### config.mk
export PLATFORM = asap7
export DESIGN_NAME = sec_tick_gen
export DESIGN_NICKNAME = d
export VERILOG_FILES = /design/src/rtl/sec_tick_gen.sv
export SDC_FILE = /design/constraint.sdc
export NUM_CORES = 1
export LEC_CHECK = 0
export BUFFER_PORTS_ARGS = -buffer_cell BUFx2_ASAP7_75t_R
export CORE_UTILIZATION = 50
export CORNER = WC
export CTS_BUF_LIST = BUFx8_ASAP7_75t_R
export CTS_CLUSTER_DIAMETER = 40
export CTS_CLUSTER_SIZE = 28
export DETAILED_ROUTE_END_ITERATION = 10
export GPL_TIMING_DRIVEN = 0
export HOLD_SLACK_MARGIN = 2.0
export PLACE_DENSITY = 0.73
export REMOVE_ABC_BUFFERS = 1
export SYNTH_ARGS = -nofsm -noshare
export SYNTH_HDL_FRONTEND = slang
export SYNTH_SLANG_ARGS = --single-unit
### constraint.sdc
# times in ps, capacitances in fF
create_clock -name clk -period 596 [get_ports clk]
set_input_delay 119.2 -clock clk [delete_from_list [all_inputs] [get_ports clk]]
set_output_delay 119.2 -clock clk [all_outputs]
set_load 5 [all_outputs]
### src/rtl/sec_tick_gen.sv
// Seconds source for the stopwatch: 1 Hz square wave, 1-cycle tick and 0..59 count with run/pause/clear.
// Define DEBOUNCE_EN to build the per-button debounce filter; otherwise the synchronised level is used.
module sec_tick_gen #(
  parameter int unsigned CLK_HZ          = 50_000_000,
  parameter int unsigned DEBOUNCE_CYCLES = 500_000
) (
  input  logic       clk,
  input  logic       rst_n,
  input  logic       btn_run,
  input  logic       btn_clr,
  output logic       sec,
  output logic       sec_tick,
  output logic [5:0] r_second,
  output logic       running
);

  localparam int unsigned       PrescW    = $clog2(CLK_HZ);
  localparam logic [PrescW-1:0] PrescLast = PrescW'(CLK_HZ - 1);
  localparam logic [PrescW-1:0] PrescHalf = PrescW'(CLK_HZ / 2 - 1);

  typedef enum logic [1:0] {StIdle, StRun, StPause} state_e;

  if (CLK_HZ < 4 || (CLK_HZ % 2) != 0 || DEBOUNCE_CYCLES == 0) begin : g_param_err
    $error("sec_tick_gen: CLK_HZ must be even and >= 4, DEBOUNCE_CYCLES must be >= 1");
  end

  logic r_run_s1, r_run_s2, r_clr_s1, r_clr_s2;
  logic w_run_flt, w_clr_flt;
  logic r_run_prev, r_clr_prev, r_run_p, r_clr_p;

  always_ff @(posedge clk) begin
    if (!rst_n) begin
      r_run_s1 <= 1'b0;
      r_run_s2 <= 1'b0;
      r_clr_s1 <= 1'b0;
      r_clr_s2 <= 1'b0;
    end else begin
      r_run_s1 <= btn_run;
      r_run_s2 <= r_run_s1;
      r_clr_s1 <= btn_clr;
      r_clr_s2 <= r_clr_s1;
    end
  end

`ifdef DEBOUNCE_EN
  localparam int unsigned    DbW    = $clog2(DEBOUNCE_CYCLES + 1);
  localparam logic [DbW-1:0] DbLast = DbW'(DEBOUNCE_CYCLES - 1);

  logic [DbW-1:0] r_run_cnt, r_clr_cnt;
  logic           r_run_flt, r_clr_flt;

  // A level is accepted only after disagreeing with the filter for DEBOUNCE_CYCLES straight cycles.
  always_ff @(posedge clk) begin
    if (!rst_n) begin
      r_run_cnt <= '0;
      r_clr_cnt <= '0;
      r_run_flt <= 1'b0;
      r_clr_flt <= 1'b0;
    end else begin
      if (r_run_s2 == r_run_flt) begin
        r_run_cnt <= '0;
      end else if (r_run_cnt == DbLast) begin
        r_run_flt <= r_run_s2;
        r_run_cnt <= '0;
      end else begin
        r_run_cnt <= r_run_cnt + DbW'(1);
      end
      if (r_clr_s2 == r_clr_flt) begin
        r_clr_cnt <= '0;
      end else if (r_clr_cnt == DbLast) begin
        r_clr_flt <= r_clr_s2;
        r_clr_cnt <= '0;
      end else begin
        r_clr_cnt <= r_clr_cnt + DbW'(1);
      end
    end
  end

  assign w_run_flt = r_run_flt;
  assign w_clr_flt = r_clr_flt;
`else
  assign w_run_flt = r_run_s2;
  assign w_clr_flt = r_clr_s2;
`endif

  always_ff @(posedge clk) begin
    if (!rst_n) begin
      r_run_prev <= 1'b0;
      r_clr_prev <= 1'b0;
      r_run_p    <= 1'b0;
      r_clr_p    <= 1'b0;
    end else begin
      r_run_prev <= w_run_flt;
      r_clr_prev <= w_clr_flt;
      r_run_p    <= w_run_flt & ~r_run_prev;
      r_clr_p    <= w_clr_flt & ~r_clr_prev;
    end
  end

  state_e r_state, w_state_next;

  always_ff @(posedge clk) begin
    if (!rst_n) begin
      r_state <= StIdle;
    end else begin
      r_state <= w_state_next;
    end
  end

  always_comb begin
    w_state_next = r_state;
    if (r_clr_p) begin
      w_state_next = StIdle;
    end else if (r_run_p) begin
      case (r_state)
        StIdle:  w_state_next = StRun;
        StRun:   w_state_next = StPause;
        StPause: w_state_next = StRun;
        default: w_state_next = StIdle;
      endcase
    end
  end

  logic [PrescW-1:0] r_presc, w_presc_next;
  logic              r_sec, w_sec_next;
  logic              r_tick, w_tick_next;
  logic [5:0]        w_second_next;
  logic              r_running, w_running_next;
  logic              w_advance;

  // The prescaler only moves in cycles that start and stay in RUN, so a pause freezes it exactly.
  always_comb begin
    w_advance      = (r_state == StRun) && (w_state_next == StRun);
    w_presc_next   = r_presc;
    w_sec_next     = r_sec;
    w_tick_next    = 1'b0;
    w_second_next  = r_second;
    w_running_next = (w_state_next == StRun);
    if (r_clr_p) begin
      w_presc_next  = '0;
      w_sec_next    = 1'b0;
      w_second_next = '0;
    end else if (w_advance) begin
      if (r_presc == PrescLast) begin
        w_presc_next  = '0;
        w_tick_next   = 1'b1;
        w_sec_next    = 1'b1;
        w_second_next = (r_second == 6'd59) ? 6'd0 : r_second + 6'd1;
      end else begin
        w_presc_next = r_presc + PrescW'(1);
        if (r_presc == PrescHalf) begin
          w_sec_next = 1'b0;
        end
      end
    end
  end

  always_ff @(posedge clk) begin
    if (!rst_n) begin
      r_presc   <= '0;
      r_sec     <= 1'b0;
      r_tick    <= 1'b0;
      r_second  <= '0;
      r_running <= 1'b0;
    end else begin
      r_presc   <= w_presc_next;
      r_sec     <= w_sec_next;
      r_tick    <= w_tick_next;
      r_second  <= w_second_next;
      r_running <= w_running_next;
    end
  end

  assign sec      = r_sec;
  assign sec_tick = r_tick;
  assign running  = r_running;

endmodule

==> results of run 1 <==
-- cell families after synthesis --
logic type | share of synthesized area (%)
simple gates | 35.0
flops | 42.1
compound gates | 12.1
buf+inv | 6.17
xor+xnor | 4.63
-- state kept, by name (all words and copies together), names as in the netlist --
name	count
r_run_s2	1
r_run_p	1
r_presc	26
sec_tick	1
running	1
r_run_prev	1
r_clr_s1	1
sec	1
r_clr_prev	1
r_second	6
r_clr_p	1
r_run_s1	1
r_clr_s2	1
r_state	2
-- layer usage --
layer	wire length, microns	GRT usage (%)	vias up	part of all wire (%)
M7	0	0	-	0
M1	-	-	817	-
M3	201	10.4	79	46
M4	31	2.03	12	7.1
M2	192	13.2	1028	44
M6	0	0	0	0
M5	12	2.07	0	2.7
-- layout make-up --
cell class	instances	area [sq um]
timing repair buffer	12	0.875
tap	56	1.63
fill	315	25.3
clock buffer	7	1.22
sequential	45	13.1
inverter	19	0.831
clock inverter	1	0.0583
multi-input combinational	155	16.1
-- per-stage QoR --
step / cells / hold WS, ps / cell area [sq um]
floorplan: 219 / 74.2 / 30.1
global placement: 287 / 75.0 / 32.6
detailed placement: 287 / 75.9 / 32.6
CTS: 295 / 74.4 / 33.9
global route: 295 / 76.2 / 33.9
finish: 295 / 73.8 / 33.9
-- path summary, 6_finish.rpt --
kind,start,endpoint,depth (start not counted)
min,r_run_prev$_SDFF_PN0_,r_run_p$_SDFF_PN0_,1
min reg2reg,r_run_prev$_SDFF_PN0_,r_run_p$_SDFF_PN0_,1
max reg2reg,r_run_p$_SDFF_PN0_,r_presc[20]$_SDFFE_PP0P_,5
max,r_run_p$_SDFF_PN0_,r_presc[20]$_SDFFE_PP0P_,5
-- Yosys cell counts (all sizes together) (2+ instances only) --
library cell	count	area, sq um
AND2	20	1.75
AND3	23	2.01
AND4	2	0.204
AND5	2	0.233
AO21	2	0.175
AO31	3	0.700
AOI21	3	0.350
BUF	12	1.09
DFFHQN	45	13.1
INV	19	0.831
NAND2	9	0.787
NOR2	5	0.437
OA21	10	1.02
OAI21	12	1.40
OR2	10	0.991
OR3	22	1.92
OR4	10	1.05
OR5	10	1.21
XOR2	8	1.28
-- critical path, stage by stage, from the launching register on --
cell and delay (ps):
DFFHQNx1 105, NAND2x1 27, OR5x1 146, OR5x1 125
XOR2x2 66, AND2x2 29
-- power by group through the flow --
| stage | clock network (uW) | registers [uW] | logic (uW) |
|---|---|---|---|
| after global routing | 56.4 | 71.6 | 3.87 |
| final | 53.3 | 71.6 | 3.68 |
| after detailed placement | 0 | 74.0 | 3.70 |
| after CTS | 54.3 | 71.6 | 3.72 |
| after global placement | 0 | 74.0 | 3.68 |
| after floorplan | 0 | 74.0 | 2.82 |
==> impl_metrics.yaml, run 1 <==
logic_synthesis:
  netlist_instances: 231
  seq_area_frac_synth_pct: 42.1
  synth_async_sr_flop_share_pct: 0
  ys_types: 30
  ys_seq_elements: 45
  yosys_warnings: 1
  syn_area_sq_um: 31.2
  syn_avg_cell_area_sq_um: 0.135
  synth_ff_type: "DFFHQNx1"
flow_run:
  drv_cap: 0
sta:
  fin_crit_ps: 521
  skew_ps: 3.49
  finalMaxSlewViolations: 0
  setup_viol: 0
  clock.fmax_mhz: 1920
  rsz0062_at_grt: "no"
  fin_setup_tns_ps: 0
  fin_crit_sh_pct: 87.5
  hold_viol: 0
  setup_ws_ps: 74.8
  worst_slew_pin_slew_ps: 195
  slew_headroom_pct: 38.9
detailed_routing:
  vias: 1936
  wirelength_microns: 437
  drt_iter0_markers: 50
  antenna_left: 0
  vias_per_cell: 6.56
  dr.pass1.iters: 4
  drc_errors: 0
  wl_per_cell_microns: 1.48
floorplan:
  die_area_sq_um: 97.9
  fp.dieW_microns: 9.90
  num_rows: 28
  initial_core_util_pct: 52.7
  die-height_microns: 9.90
  io_pins: 13
  coreArea_sq_um: 59.2
power_and_ir_drop:
  p_sw_share_pct: 18.7
  totalPowerFinal_uw: 129
  power.density_nw_per_um2: 3800
  pwr-share-seq_pct: 55.7
  p_int_uw: 104
  ir_worst_vdd_v: 0.00121
  p_leak_uw: 0.429
  pwr-share-clk_pct: 41.4
  power_switching_uw: 24.1
  combPwrFrac_pct: 2.9
cells_and_area:
  final_common_cell: "DFFHQNx1"
  most-common-layout-cells: "DFFHQNx1 (45), AND3x1 (23), OR3x1 (22)"
  utilization_pct: 57.2
  drive_gt1_share_pct: 32.6
  nNetsFinal: 242
  diodes: 0
  syn2layout_area_growth_pct: 8.65
global_routing:
  grt_max_degree: 24
  grt_pass1_wl_microns: 732
  grt_pass1_vias: 1720
  overflow: 0
  track_usage_pct: 5.65
setup_path:
  ff2ff_setup_slack_ps: 75
  end_kind: "flip-flop"
  cp-start-kind: "flip-flop"
  arrival_ps: 571
  crit_fanout: 17
  path_class: "reg2reg"
  required_ps: 646
clocking:
  hold_buffers: 0
  htreeDepth: 2
  cts_setup_buffers: 0
  clk_pin_slew_ps: 24
  cts-resized-gates: 0
  root_buffer: "BUFx8"
  cts_tree: "built"
  cts_buffers: 5
  cts_max_path_buffers: 2
  clock_sinks: 45
  insertion_delay_ps: 68
placed_design:
  gp_congestion: 0.536
  dpl.hpwl_microns: 309
  place_ws_ps: 78.7
  io_buffer_count: 12
status:
  outcome: "finished clean"
hold_path:
  hp-class: "reg2reg"
No activity file was read; power rests on OpenSTA's default activity.
==> inputs of run 2 (changes only) <==
- CORE_UTILIZATION: 50 -> 45
- GPL_TIMING_DRIVEN: 0 -> default
- PLACE_DENSITY: 0.73 -> 0.68
==> impl_metrics.yaml, run 2 (same netlist as run 1, synthesis figures left out) <==
cells_and_area:
  final_common_cell: "DFFHQNx1"
  most-common-layout-cells: "DFFHQNx1 (45), AND3x1 (23), OR3x1 (22)"
  nNetsFinal: 244
  top_register: "r_presc"
  diodes: 0
  fillers: 353
  top_regs: "r_presc x26, r_second x6, r_state x2"
  largest_register_ffs: 26
  drive_gt1_share_pct: 33.2
  syn2layout_area_growth_pct: 9.50
clocking:
  cts_tree: "built"
  cts_max_path_buffers: 2
  clock_sinks: 45
  htreeDepth: 2
  cts-resized-gates: 0
  cts_buffers: 5
  cts_setup_buffers: 0
  hold_buffers: 0
  insertion_delay_ps: 68
  root_buffer: "BUFx8"
  clk_pin_slew_ps: 25
sta:
  fin_crit_sh_pct: 81.5
  slew_headroom_pct: 58.6
  fin_setup_tns_ps: 0
  setup_viol: 0
  fin_crit_ps: 486
  clock.fmax_mhz: 2060
  rsz0062_at_grt: "no"
  finalMaxSlewViolations: 0
  hold_viol: 0
  worst_slew_pin_slew_ps: 133
  whs_ps: 73.8
  skew_ps: 3.28
power_and_ir_drop:
  pwr-share-seq_pct: 55.4
  p_leak_uw: 0.432
  p_int_uw: 104
  totalPowerFinal_uw: 129
  ir_worst_vdd_v: 0.000942
  p_sw_share_pct: 19.1
  pwr-share-clk_pct: 41.7
  power.density_nw_per_um2: 3780
  power_switching_uw: 24.6
  combPwrFrac_pct: 2.9
floorplan:
  fp.dieW_microns: 10.3
  die-height_microns: 10.3
  coreArea_sq_um: 66.9
  io_pins: 13
  num_rows: 30
  initial_core_util_pct: 46.6
  die_area_sq_um: 107
setup_path:
  worst_r2r_startpoint: "r_run_p$_SDFF_PN0_"
  required_ps: 647
  crit_family: "simple AND/OR/NAND/NOR gates"
  arrival_ps: 537
  end_kind: "flip-flop"
  cpPeakStageDelay_ps: 125
  crit_fanout: 12
  cp_num_buf_inv: 0
  cpMostUsedCell: "OR5x1"
  path_class: "reg2reg"
  ff2ff_path_depth: 5
  rr_endpoint: "r_presc[20]$_SDFFE_PP0P_"
  cp_cell_sequence: "NAND2x1 -> OR5x1 -> OR5x1 -> XOR2x2 -> AND2x2"
  cp_slowest_cell: "OR5x1"
  ff2ff_setup_slack_ps: 110
  cp-start-kind: "flip-flop"
detailed_routing:
  wirelength_microns: 434
  drc_errors: 0
  drt_iter0_markers: 96
  wl_per_cell_microns: 1.44
  dr.pass1.iters: 2
  vias_per_cell: 6.36
  antenna_left: 0
  vias: 1914
flow_run:
  drv_cap: 0
hold_path:
  hold_depth: 1
  hp-class: "reg2reg"
  worstHoldStart: "r_clr_prev$_SDFF_PN0_"
  min_to: "r_clr_p$_SDFF_PN0_"
status:
  outcome: "finished clean"
placed_design:
  dpl.hpwl_microns: 313
  io_buffer_count: 12
  gp_congestion: 0.524
global_routing:
  track_usage_pct: 5.17
  grt_max_degree: 23
  grt_pass1_wl_microns: 739
  grt_pass1_vias: 1732
  overflow: 0
## run 2: changes by cell type in the layout (fill, tap and decap cells not counted), sizes merged
cell | previous run | this run
BUF | 19 | 21
## run 2: worst max path at each step
stage	startpoint	to	slack, ps	cells after the start
finish	r_run_p$_SDFF_PN0_	r_presc[20]$_SDFFE_PP0P_	110	5
CTS	r_run_p$_SDFF_PN0_	r_presc[20]$_SDFFE_PP0P_	112	5
floorplan	r_run_p$_SDFF_PN0_	r_presc[20]$_SDFFE_PP0P_	114	5
global route	r_run_p$_SDFF_PN0_	r_presc[20]$_SDFFE_PP0P_	100	5
detailed placement	r_run_p$_SDFF_PN0_	r_presc[20]$_SDFFE_PP0P_	109	5
global placement	r_run_p$_SDFF_PN0_	r_presc[20]$_SDFFE_PP0P_	114	5
## run 2: power groups by stage
stage	clock, uW	combinational [uW]	sequential [uW]
2_1_floorplan	0	2.82	74.0
3_3_place_gp	0	3.80	74.0
3_5_place_dp	0	3.81	74.0
4_1_cts	54.7	3.82	71.6
5_1_grt	56.6	4.00	71.6
6_report	53.8	3.78	71.6
## run 2: layout make-up
class	instances	area, sq um	share of cell area [%]
inverters	19	0.831	2.43
clock inverters	1	0.0583	0.171
well taps	60	1.75	5.13
repair buffers	14	1.02	2.99
flip-flops and latches	45	13.1	38.4
clock buffers	7	1.22	3.59
multi-input cells	155	16.1	47.2
## run 2: metal layers
layer	wire length (microns)	vias up	share of wire (%)	track usage (%)
M7	0	-	0	0
M6	0	0	0	0
M5	11	0	2.5	2.02
M4	19	12	4.4	1.42
M3	210	60	48	9.64
M2	193	1021	44	12.1
M1	-	821	-	-
## run 2: per-stage QoR
step	instance area (sq um)	setup slack, ps	util, %	std cells
after floorplan	30.1	114	-	219
after global placement	32.8	114	49.1	293
after detailed placement	32.8	109	49.1	293
after CTS	34.1	112	51.0	301
after global routing	34.1	99.9	51.0	301
final	34.1	110	51.0	301
